===== src/rtl/dvi_timing_ctrl.sv =====
// Video timing generator and RGB555 -> IDF=3 half-word packer for the CH7301C.
// Optional saturating missed-pixel counter enabled by DVI_UNDERFLOW_COUNT_EN.
module dvi_timing_ctrl #(
  parameter int unsigned HORI_SYNC_PULSE   = 136,
  parameter int unsigned HORI_BACK_PORCH   = 160,
  parameter int unsigned HORI_VISIBLE_AREA = 1024,
  parameter int unsigned HORI_FRONT_PORCH  = 24,
  parameter int unsigned VERT_SYNC_PULSE   = 6,
  parameter int unsigned VERT_BACK_PORCH   = 29,
  parameter int unsigned VERT_VISIBLE_AREA = 768,
  parameter int unsigned VERT_FRONT_PORCH  = 3,
  parameter bit          SYNC_POLARITY     = 1'b0
) (
  input  logic        clk,
  input  logic        rst,
  input  logic [14:0] pixel_data,
  input  logic        pixel_valid,
  output logic        pixel_ready,
  output logic        frame_start,
  output logic        dvi_h,
  output logic        dvi_v,
  output logic        dvi_de,
  output logic [11:0] dvi_data_rise,
  output logic [11:0] dvi_data_fall,
  output logic        underflow,
  output logic [15:0] underflow_count
);

  localparam int unsigned HW  = HORI_SYNC_PULSE + HORI_BACK_PORCH +
                                HORI_VISIBLE_AREA + HORI_FRONT_PORCH;
  localparam int unsigned VW  = VERT_SYNC_PULSE + VERT_BACK_PORCH +
                                VERT_VISIBLE_AREA + VERT_FRONT_PORCH;
  localparam int unsigned HCW = $clog2(HW);
  localparam int unsigned VCW = $clog2(VW);
  localparam int unsigned H_VIS_START = HORI_SYNC_PULSE + HORI_BACK_PORCH;
  localparam int unsigned H_VIS_END   = H_VIS_START + HORI_VISIBLE_AREA;
  localparam int unsigned V_VIS_START = VERT_SYNC_PULSE + VERT_BACK_PORCH;
  localparam int unsigned V_VIS_END   = V_VIS_START + VERT_VISIBLE_AREA;

  logic [HCW-1:0] h_cnt_q, h_cnt_d;
  logic [VCW-1:0] v_cnt_q, v_cnt_d;
  logic           frame_start_q, frame_start_d;
  logic           dvi_h_q, dvi_h_d;
  logic           dvi_v_q, dvi_v_d;
  logic           dvi_de_q, dvi_de_d;
  logic [11:0]    rise_q, rise_d;
  logic [11:0]    fall_q, fall_d;
  logic           underflow_q, underflow_d;

  logic h_sync_c, h_vis_c, v_sync_c, v_vis_c;
  logic hsync_c, de_c, take_c, miss_c;

  // Region decode straight from the counters; these are the pre-register terms.
  always_comb begin
    h_sync_c = (h_cnt_q < HCW'(HORI_SYNC_PULSE));
    h_vis_c  = (h_cnt_q >= HCW'(H_VIS_START)) && (h_cnt_q < HCW'(H_VIS_END));
    v_sync_c = (v_cnt_q < VCW'(VERT_SYNC_PULSE));
    v_vis_c  = (v_cnt_q >= VCW'(V_VIS_START)) && (v_cnt_q < VCW'(V_VIS_END));
    hsync_c  = h_sync_c && v_vis_c;
    de_c     = h_vis_c && v_vis_c;
    take_c   = de_c && pixel_valid;
    miss_c   = de_c && !pixel_valid;
  end

  assign pixel_ready = de_c && !rst;

  // Free-running raster counters plus next values of every registered output.
  always_comb begin
    h_cnt_d = h_cnt_q + HCW'(1);
    v_cnt_d = v_cnt_q;
    if (h_cnt_q == HCW'(HW - 1)) begin
      h_cnt_d = '0;
      if (v_cnt_q == VCW'(VW - 1)) v_cnt_d = '0;
      else                         v_cnt_d = v_cnt_q + VCW'(1);
    end
    frame_start_d = (h_cnt_q == '0) && (v_cnt_q == '0);
    dvi_h_d       = hsync_c  ? SYNC_POLARITY : ~SYNC_POLARITY;
    dvi_v_d       = v_sync_c ? SYNC_POLARITY : ~SYNC_POLARITY;
    dvi_de_d      = de_c;
    rise_d        = '0;
    fall_d        = '0;
    if (take_c) begin
      rise_d = {1'b0, pixel_data[14:10], pixel_data[9:8], 4'b0000};
      fall_d = {pixel_data[7:5], pixel_data[4:0], 4'b0000};
    end
    underflow_d = underflow_q || miss_c;
  end

  always_ff @(posedge clk) begin
    if (rst) begin
      h_cnt_q       <= '0;
      v_cnt_q       <= '0;
      frame_start_q <= 1'b0;
      dvi_h_q       <= ~SYNC_POLARITY;
      dvi_v_q       <= ~SYNC_POLARITY;
      dvi_de_q      <= 1'b0;
      rise_q        <= '0;
      fall_q        <= '0;
      underflow_q   <= 1'b0;
    end else begin
      h_cnt_q       <= h_cnt_d;
      v_cnt_q       <= v_cnt_d;
      frame_start_q <= frame_start_d;
      dvi_h_q       <= dvi_h_d;
      dvi_v_q       <= dvi_v_d;
      dvi_de_q      <= dvi_de_d;
      rise_q        <= rise_d;
      fall_q        <= fall_d;
      underflow_q   <= underflow_d;
    end
  end

  assign frame_start   = frame_start_q;
  assign dvi_h         = dvi_h_q;
  assign dvi_v         = dvi_v_q;
  assign dvi_de        = dvi_de_q;
  assign dvi_data_rise = rise_q;
  assign dvi_data_fall = fall_q;
  assign underflow     = underflow_q;

`ifdef DVI_UNDERFLOW_COUNT_EN
  logic [15:0] uf_cnt_q, uf_cnt_d;

  // Saturating count of black pixels substituted for missing source data.
  always_comb begin
    uf_cnt_d = uf_cnt_q;
    if (miss_c && (uf_cnt_q != 16'hFFFF)) uf_cnt_d = uf_cnt_q + 16'd1;
  end

  always_ff @(posedge clk) begin
    if (rst) uf_cnt_q <= '0;
    else     uf_cnt_q <= uf_cnt_d;
  end

  assign underflow_count = uf_cnt_q;
`else
  assign underflow_count = 16'h0000;
`endif

endmodule

===== config.mk =====
export PLATFORM = ihp-sg13g2
export DESIGN_NAME = dvi_timing_ctrl
export DESIGN_NICKNAME = d
export VERILOG_FILES = /design/src/rtl/dvi_timing_ctrl.sv
export SDC_FILE = /design/constraint.sdc
export NUM_CORES = 1
export LEC_CHECK = 0
export ABC_CLOCK_PERIOD_IN_PS = 1900
export BUFFER_PORTS_ARGS = -buffer_cell sg13g2_buf_2
export CAP_MARGIN = 40
export CORE_MARGIN = 20
export CORE_UTILIZATION = 49
export CTS_CLUSTER_SIZE = 6
export DETAILED_ROUTE_END_ITERATION = 12
export GPL_TIMING_DRIVEN = 0
export PLACE_DENSITY = 0.79
export SLEW_MARGIN = 20
export SYNTH_ARGS = -nofsm -noshare
export SYNTH_HDL_FRONTEND = slang
export SYNTH_SLANG_ARGS = --single-unit

===== constraint.sdc =====
create_clock -name clk -period 1.9 [get_ports clk]
set_clock_uncertainty 0.05 [all_clocks]
set_input_delay 0.19 -clock clk [delete_from_list [all_inputs] [get_ports clk]]
set_output_delay 0.19 -clock clk [all_outputs]
set_load 0.01 [all_outputs]

==> results of run 1 <==
[placed cells by master (no fill, tap or decap), types with 3 or more instances in the layout]
master and instances:
nand4_1 6, buf_4 10, buf_2 38, xor2_1 9, tiehi 41, nor3_1 6, buf_1 28, inv_1 14
dfrbpq_1 41, nor2_1 23, and2_1 18, nand2_1 8, tielo 25, xnor2_1 11, or4_1 4, a21oi_1 3
nand3_1 5
[flip-flops by register name, summed over array words and instances (netlist names)]
register / count
h_cnt_q: 11
v_cnt_q: 10
dvi_data_fall: 8
dvi_data_rise: 7
dvi_de: 1
dvi_h: 1
dvi_v: 1
frame_start: 1
underflow: 1
[kinds of logic after synthesis]
group,synth area share (%)
buffers and inverters,8.77
XOR/XNOR,8.21
AO/OA/AOI/OAI,2.41
other,0.410
AND/OR/NAND/NOR,22.9
flip-flops,56.8
multiplexers,0.564
[area by class of cell]
class | count | share of cell area [%]
Buffer | 29 | 6.01
Clock buffer | 9 | 2.88
Clock inverter | 7 | 0.841
Inverter | 7 | 0.841
Multi-Input combinational cell | 114 | 26.6
Sequential cell | 41 | 44.3
Tie cell | 66 | 10.6
Timing Repair Buffer | 40 | 7.93
[worst register-to-register path: stages, from the launching register on]
cell and delay [ps]:
dfrbpq_1 250, or2_1 170, a221oi_1 160, xnor2_1 180, and4_1 220, buf_8 90
buf_16 60, buf_1 140, and2_1 120
[metrics by stage]
stage	cells	power, mW	cell area, um^2
after floorplan	257	1.23	4000
after global placement	295	1.25	4350
after detailed placement	297	1.25	4360
after CTS	313	1.64	4530
after global routing	313	1.68	4530
final	313	1.63	4530
[routing by layer]
| layer | global-route usage [%] | up-vias | routed length (um) | share of wire, % |
|---|---|---|---|---|
| Metal1 | - | 812 | - | - |
| Metal2 | 14.8 | 528 | 3440 | 57 |
| Metal3 | 8.64 | 14 | 2580 | 43 |
| Metal4 | 0.0900 | 0 | 58 | 0.95 |
| Metal5 | 0 | - | 0 | 0 |
[worst paths after layout]
check	endpoint	slack (ps)	depth (start not counted)
worst min-delay path	dvi_data_fall[7]	60	2
worst max-delay path	dvi_data_fall[10]	350	8
worst max register to register	dvi_data_fall[10]	350	8
worst min register to register	underflow	240	2
[power by group through the flow]
stage	Combinational, mW	Sequential (mW)	Clock (mW)
2_1_floorplan	0.0385	1.19	0
3_3_place_gp	0.0564	1.19	0
3_5_place_dp	0.0585	1.19	0
4_1_cts	0.0586	1.17	0.403
5_1_grt	0.0732	1.17	0.430
6_report	0.0631	1.17	0.389
==> results.yml, run 1 <==
status:
  status: "finished clean"
cells_and_area:
  multiInputGateArea_um2: 1200
  drive_gt1_share_pct: 17.6
  fill_cells: 318
  regArea_um2: 2010
  antenna_cells: 0
  fin_nets: 326
  finish.utilization_pct: 67.6
  syn_to_final_growth_pct: 28.1
setup_path:
  cpMaxStageDelayCell: "dfrbpq_1"
  max_stage_delay_ps: 250
  cp.required_ps: 1960
  critical_path.top_delay_family: "simple AND/OR/NAND/NOR gates"
  end_kind: "flip-flop"
  cp.arrival_ps: 1610
  cp.buffers_inverters: 3
  path_cells: "or2_1 > a221oi_1 > xnor2_1 > and4_1 > buf_8 > buf_16 > buf_1 > and2_1"
  critPathKind: "reg2reg"
  startpoint_type: "flip-flop"
  crit_fanout: 8
  r2r_start: "h_cnt_q[7]"
  crit_start: "h_cnt_q[7]"
power:
  power_frac_seq_pct: 72.2
  p_clk_share_pct: 23.9
  comb_power_share_pct: 3.9
  power_density_nw_per_um2: 359
  vdd_drop_max_v: 0.00157
  switchingPower_mw: 0.247
  netSwitchingFraction_pct: 15.2
  p_leak_nw: 161
  intPower_mw: 1.38
timing:
  period_needed_ps: 1550
  finalHoldViolCount: 0
  setup_slack_ps: 353
  fmax_ghz: 0.646
  rsz0062_at_grt: "false"
  fin_crit_sh_pct: 81.4
  timing.hold.ws_ps: 56.1
  slew_headroom_pct: 88.2
  worstMarginPinSlew_ps: 295
  slew_violations: 0
  setup_viol: 0
  final.setup.tns_ps: 0
  drv_fanout: 0
floorplanning:
  die-height_um: 125
  tap_cells: 0
  ios: 64
  dieArea_um2: 15600
  start_util_pct: 52.8
  die_w_um: 125
  fp-row-count: 21
  core_area_um2: 6710
synth:
  synth_cell_types: 31
  synth_top_area_cell: "dfrbpq_1"
  ys_ff_latch: 41
  synth_most_common_cell: "dfrbpq_1"
  netlist_instances: 193
  synth.avg_cell_area_um2: 18.3
  synth.top_cell.area_share_pct: 56.8
  ys.flop_type: "dfrbpq_1"
  synth.cell_area_um2: 3540
  synth_area_leaders: "dfrbpq_1 (57%), buf_1 (5.3%), nor2_1 (4.7%)"
  synth.cells.most_frequent: "dfrbpq_1 (41), buf_1 (26), nor2_1 (23)"
  ys_seq_area_share_pct: 56.8
  yosys_warnings: 1
route:
  wire_per_inst_um: 19.4
  route.detailed.drc: 0
  drt_iter0_drc: 58
  ant_nets: 0
  drt_wl_total_um: 6080
  via_count: 1354
  drtPass1Iterations: 4
  viasPerCell: 4.33
clock_tree:
  post-cts-setup-buffers: 0
  cts_buffers: 9
  htreeDepth: 3
  clkSinkCount: 41
  clk_path_buf_depth: 2
  clk_pin_slew_worst_paths_ps: 50
  root_buffer: "buf_4"
  tritoncts: "built"
  cts_hold_buf: 0
  cts_resized: 0
  clock_latency_ps: 230
run:
  drv_cap: 0
placement:
  hpwl_um: 4860
  gp_congestion: 0.529
  post-place-ws_ps: 361
  portBuffers: 38
grt:
  grt.total_usage_pct: 5.69
  grt_max_degree: 9
  grt_pass1_vias: 1464
  gr-total-overflow: 0
  grt_first_pass_wirelength_um: 9550
  antenna_found_initial: 0
hold_path:
  hold_start: "pixel_data[3]"
  hp-class: "in2reg"
(Power assumes the default switching activity.)
==> inputs of run 2 (changes only) <==
--- a/config.mk
+++ b/config.mk
@@ -5,7 +5,8 @@
 export SDC_FILE = /design/constraint.sdc
 export NUM_CORES = 1
 export LEC_CHECK = 0
-export ABC_CLOCK_PERIOD_IN_PS = 1900
+export ABC_AREA = 1
+export ABC_CLOCK_PERIOD_IN_PS = 1600
 export BUFFER_PORTS_ARGS = -buffer_cell sg13g2_buf_2
 export CAP_MARGIN = 40
 export CORE_MARGIN = 20
==> constraint.sdc (replaced) <==
create_clock -name clk -period 1.6 [get_ports clk]
set_clock_uncertainty 0.05 [all_clocks]
set_input_delay 0.16 -clock clk [delete_from_list [all_inputs] [get_ports clk]]
set_output_delay 0.16 -clock clk [all_outputs]
set_load 0.01 [all_outputs]
==> results.yml, run 2 <==
cells_and_area:
  top_register: "h_cnt_q"
  instances_no_fill: 367
  fin_nets: 380
  final_area_um2: 4730
  largest_reg_flops: 11
  fill_cells: 384
  drive_gt1_share_pct: 16.9
  syn_to_final_growth_pct: 28.3
  final_cell_mix: "buf_2 (41), dfrbpq_1 (41), tiehi (41)"
  antenna_cells: 0
  finish.utilization_pct: 65.8
grt:
  metal2_usage_pct: 16.7
  grt_first_pass_wirelength_um: 10800
  grt_pass1_vias: 1789
  grt_max_degree: 9
  grt.busiest_layer: "Metal2"
  gr-total-overflow: 0
  grt.total_usage_pct: 6.14
  antenna_found_initial: 0
  gr-usage-metal4_pct: 0.0298
  metal3_usage_pct: 8.88
synth:
  ys_ff_latch: 41
  synth_most_common_cell: "dfrbpq_1"
  yosys.area_share.simple_pct: 29.8
  yosys_warnings: 1
  synth.avg_cell_area_um2: 15.2
  ys.flop_type: "dfrbpq_1"
  ys_seq_area_share_pct: 54.5
  synth.cells.most_frequent: "dfrbpq_1 (41), nand2_1 (32), buf_1 (25)"
  synth_area_leaders: "dfrbpq_1 (54%), nand2_1 (6.3%), buf_1 (4.9%)"
  synth_cell_types: 27
  synth.top_cell.area_share_pct: 54.5
  synth.cell_area_um2: 3690
  synth_top_area_cell: "dfrbpq_1"
  netlist_instances: 242
  synth_compound_area_share_pct: 4.04
  synth_mux_area_share_pct: 0
  synth_comb_area_leader: "simple AND/OR/NAND/NOR gates"
  synth-xor-area-share_pct: 1.18
power:
  p_clk_share_pct: 23.5
  switchingPower_mw: 0.286
  vdd_drop_max_v: 0.00354
  comb_power_share_pct: 4.4
  intPower_mw: 1.64
  p_leak_nw: 171
  power_frac_seq_pct: 72.0
  power_density_nw_per_um2: 408
  netSwitchingFraction_pct: 14.8
route:
  drt_iter0_drc: 58
  viasPerCell: 4.66
  drtPass1Iterations: 4
  wire_per_inst_um: 18.8
  drt_wl_total_um: 6900
  route.detailed.drc: 0
  ant_nets: 0
  via_count: 1709
timing:
  setup_viol: 0
  fmax_ghz: 0.689
  worstMarginPinSlew_ps: 277
  timing.hold.ws_ps: 29.2
  final.setup.tns_ps: 0
  drv_fanout: 0
  rsz0062_at_grt: "false"
  fin_crit_sh_pct: 90.8
  finalHoldViolCount: 0
  period_needed_ps: 1450
  slew_headroom_pct: 89.0
  slew_violations: 0
clock_tree:
  clkSinkCount: 41
  clk_path_buf_depth: 2
  htreeDepth: 3
  clk_pin_slew_worst_paths_ps: 40
  tritoncts: "built"
  cts_buffers: 9
  root_buffer: "buf_4"
  clock_latency_ps: 230
placement:
  gp_congestion: 0.545
  dp.cells: 348
  portBuffers: 37
  placed_area_um2: 4520
  hpwl_um: 5480
floorplanning:
  core_area_um2: 7190
  ios: 64
  tap_cells: 0
  die-height_um: 127
  die_w_um: 127
  fp-row-count: 22
  dieArea_um2: 16100
  start_util_pct: 51.3
setup_path:
  end_kind: "primary output"
  cp.arrival_ps: 1240
  cp.required_ps: 1390
  crit_fanout: 5
  startpoint_type: "flip-flop"
  critPathKind: "reg2out"
status:
  status: "finished clean"
run:
  drv_cap: 0
hold_path:
  hp-class: "in2reg"
run 2: cell count changes after synthesis, moves of 9 or more:
cell,change
nand2_1,+24
inv_1,+15
nor2b_1,+18
and2_1,-16
nor3_1,+12
xor2_1,-9
nand3_1,+9
run 2: what timing repair did:
item,CTS,global route
endpoints found under the hold margin,0,1
hold buffers,0,1
setup endpoints to repair,0,17
resized for setup,0,3
setup buffers,0,2
run 2: cells by family after synthesis:
| group | count (synthesis) |
|---|---|
| AOI/OAI and AO/OA | 16 |
| buffers and inverters | 54 |
| other | 2 |
| xor gates and xnor gates | 3 |
| DFF | 41 |
| and+or+nand+nor | 126 |
run 2: stage by stage:
| stage | power [mW] | worst slack [ps] |
|---|---|---|
| final | 1.93 | 148 |
| after CTS | 1.94 | 82.1 |
| after floorplan | 1.46 | 424 |
| after global placement | 1.48 | 224 |
| after global routing | 1.99 | 35.5 |
| after detailed placement | 1.49 | -38.0 |
run 2: area by class of cell:
cell class	count	area (um^2)	area share [%]
flip-flops and latches	41	2010	42.5
multi-input cells	145	1290	27.3
tie cells	66	479	10.1
repair buffers	45	406	8.59
plain buffers	28	214	4.53
inverters	26	160	3.38
clock buffers	9	131	2.76
clock inverters	7	38.1	0.806
run 2: power by group through the flow:
stage | Combinational, mW | Sequential [mW] | Clock (mW)
3_5_place_dp | 0.0783 | 1.41 | 0
3_3_place_gp | 0.0758 | 1.41 | 0
5_1_grt | 0.0975 | 1.39 | 0.506
2_1_floorplan | 0.0556 | 1.41 | 0
4_1_cts | 0.0785 | 1.39 | 0.471
6_report | 0.0858 | 1.39 | 0.455
run 2: layer usage:
metal   part of all wire (%)  wire [um]  up-vias
Metal1                     -          -      969
Metal2                    58       4020      707
Metal3                    40       2750       33
Metal4                   1.9        131        0
Metal5                     0          0        -
run 2: final timing paths:
path	from	endpoint	slack (ps)	cells past startpoint
max	v_cnt_q[3]	pixel_ready	150	8
min	pixel_data[6]	dvi_data_fall[10]	30	2
max reg2reg	h_cnt_q[2]	v_cnt_q[7]	170	8
min reg2reg	h_cnt_q[0]	h_cnt_q[0]	230	1
run 2: critical path, stage by stage, from the launching register on:
cell	delay, ps
dfrbpq_1	200
inv_1	90
nand2_2	100
o21ai_1	150
nand3_1	110
nand2_1	50
nand2_1	120
and2_1	100
buf_2	90
==> inputs of run 3 (changes only) <==
--- a/config.mk
+++ b/config.mk
@@ -6,11 +6,12 @@
 export NUM_CORES = 1
 export LEC_CHECK = 0
 export ABC_AREA = 1
-export ABC_CLOCK_PERIOD_IN_PS = 1600
+export ABC_CLOCK_PERIOD_IN_PS = 1220
 export BUFFER_PORTS_ARGS = -buffer_cell sg13g2_buf_2
 export CAP_MARGIN = 40
 export CORE_MARGIN = 20
-export CORE_UTILIZATION = 49
+export CORE_UTILIZATION = 47
+export CTS_CLUSTER_DIAMETER = 120
 export CTS_CLUSTER_SIZE = 6
 export DETAILED_ROUTE_END_ITERATION = 12
 export GPL_TIMING_DRIVEN = 0
==> constraint.sdc (replaced) <==
create_clock -name clk -period 1.22 [get_ports clk]
set_clock_uncertainty 0.05 [all_clocks]
set_input_delay 0.122 -clock clk [delete_from_list [all_inputs] [get_ports clk]]
set_output_delay 0.122 -clock clk [all_outputs]
set_load 0.01 [all_outputs]
==> results.yml, run 3 (same netlist as run 2, synthesis figures left out) <==
status:
  status: "finished, violations left"
  violations: "negative setup slack"
floorplanning:
  tap_cells: 0
  die_w_um: 129
  core_area_um2: 7340
  die-height_um: 129
  start_util_pct: 50.2
  dieArea_um2: 16500
  fp-row-count: 22
  ios: 64
clock_tree:
  tritoncts: "built"
  htreeDepth: 3
  clk_pin_slew_worst_paths_ps: 40
  cts_buffers: 9
  root_buffer: "buf_4"
  clk_path_buf_depth: 2
  clock_latency_ps: 230
  clkSinkCount: 41
timing:
  setup_viol: 11
  slew_violations: 0
  worstMarginPinSlew_ps: 256
  timing.hold.ws_ps: 51.8
  slew_headroom_pct: 89.8
  setup_slack_ps: -76.5
  period_needed_ps: 1300
  finalHoldViolCount: 0
  fmax_ghz: 0.771
  drv_fanout: 0
  rsz0062_at_grt: "true"
  fin_crit_sh_pct: 106
setup_path:
  cp.required_ps: 1050
  cp.arrival_ps: 1120
  critPathKind: "reg2out"
  end_kind: "primary output"
  crit_fanout: 5
  startpoint_type: "flip-flop"
placement:
  gp_congestion: 0.545
  portBuffers: 37
  hpwl_um: 5490
cells_and_area:
  fill_cells: 299
  fin_nets: 432
  syn_to_final_growth_pct: 49.5
  finish.utilization_pct: 75.0
  largest_reg_flops: 11
  final_cell_mix: "buf_1 (59), buf_2 (44), tiehi (41)"
  multiInputGateArea_um2: 1410
  antenna_cells: 0
  regArea_um2: 2030
  top_register: "h_cnt_q"
  layout_commonest_cell: "buf_1"
  drive_gt1_share_pct: 27.2
route:
  viasPerCell: 4.96
  ant_nets: 0
  via_count: 2080
  drt_wl_total_um: 8850
  drt_iter0_drc: 187
  wire_per_inst_um: 21.1
  route.detailed.drc: 0
  drtPass1Iterations: 4
grt:
  gr-total-overflow: 0
  grt_pass1_vias: 1881
  antenna_found_initial: 0
  grt.total_usage_pct: 6.90
  grt_first_pass_wirelength_um: 12200
  grt_max_degree: 9
power:
  vdd_drop_max_v: 0.00453
  p_total_mw: 2.58
  p_leak_nw: 155
  power_density_nw_per_um2: 468
hold_path:
  hp-class: "in2reg"
run:
  drv_cap: 0
==> run 3: cell types whose count changed in the layout (fill, tap and decap cells not counted), sizes merged <==
| cell | previous run | this run |
|---|---|---|
| buf | 81 | 118 |
| dlygate4sd3 | 1 | 16 |
==> run 3: power by group <==
| part | total, mW | switching [mW] | internal (mW) |
|---|---|---|---|
| registers | 1.83 | 0.00440 | 1.82 |
| logic | 0.151 | 0.0701 | 0.0807 |
| clock network | 0.600 | 0.312 | 0.288 |
| total | 2.58 | 0.386 | 2.19 |
==> run 3: worst max-delay path, cell delays in order, from the launching register on <==
cell and delay (ps):
dfrbpq_2 210, inv_1 70, nand4_1 150, inv_1 90, nand2_1 90, nand3_1 70
nor2_2 50, and2_1 80, buf_2 80
==> run 3: metal layers <==
metal   vias up  wire length, um  global-route usage (%)
Metal2      897             4800                    18.9
Metal4        0              812                   0.375
Metal1     1072                -                       -
Metal3      111             3240                    9.53
Metal5        -                0                       0
==> run 3: final cells by class <==
| class | count | area share [%] |
|---|---|---|
| inverters | 26 | 3.19 |
| plain buffers | 28 | 4.05 |
| flip-flops and latches | 41 | 36.9 |
| repair buffers | 97 | 18.5 |
| tie cells | 66 | 8.69 |
| clock inverters | 7 | 0.691 |
| multi-input cells | 145 | 25.6 |
| clock buffers | 9 | 2.37 |
==> run 3: path summary, 6_finish.rpt <==
path,from,to,slack [ps],cells past startpoint
setup / recovery,h_cnt_q[7],pixel_ready,-80,8
hold / removal,pixel_valid,underflow,50,3
setup reg to reg,h_cnt_q[7],dvi_data_rise[6],-30,11
hold reg to reg,underflow,underflow,250,2
==> run 3: what timing repair did <==
item / CTS / global route
setup buffers: 18 / 21
pin swaps: 14 / 25
endpoints found under the setup margin: 35 / 35
hold buffers: 16 / 0
hold endpoints to repair: 16 / 0
gates resized for setup: 29 / 35
==> run 3: metrics by stage <==
stage,cell area (um^2),TNS (ps),std cells,setup WS [ps]
floorplan,4150,0,306,43.7
global placement,4490,-2640,343,-169
detailed placement,4520,-7250,348,-388
CTS,5190,-46.7,398,-25.1
global route,5510,-1740,419,-165
finish,5510,-286,419,-76.5
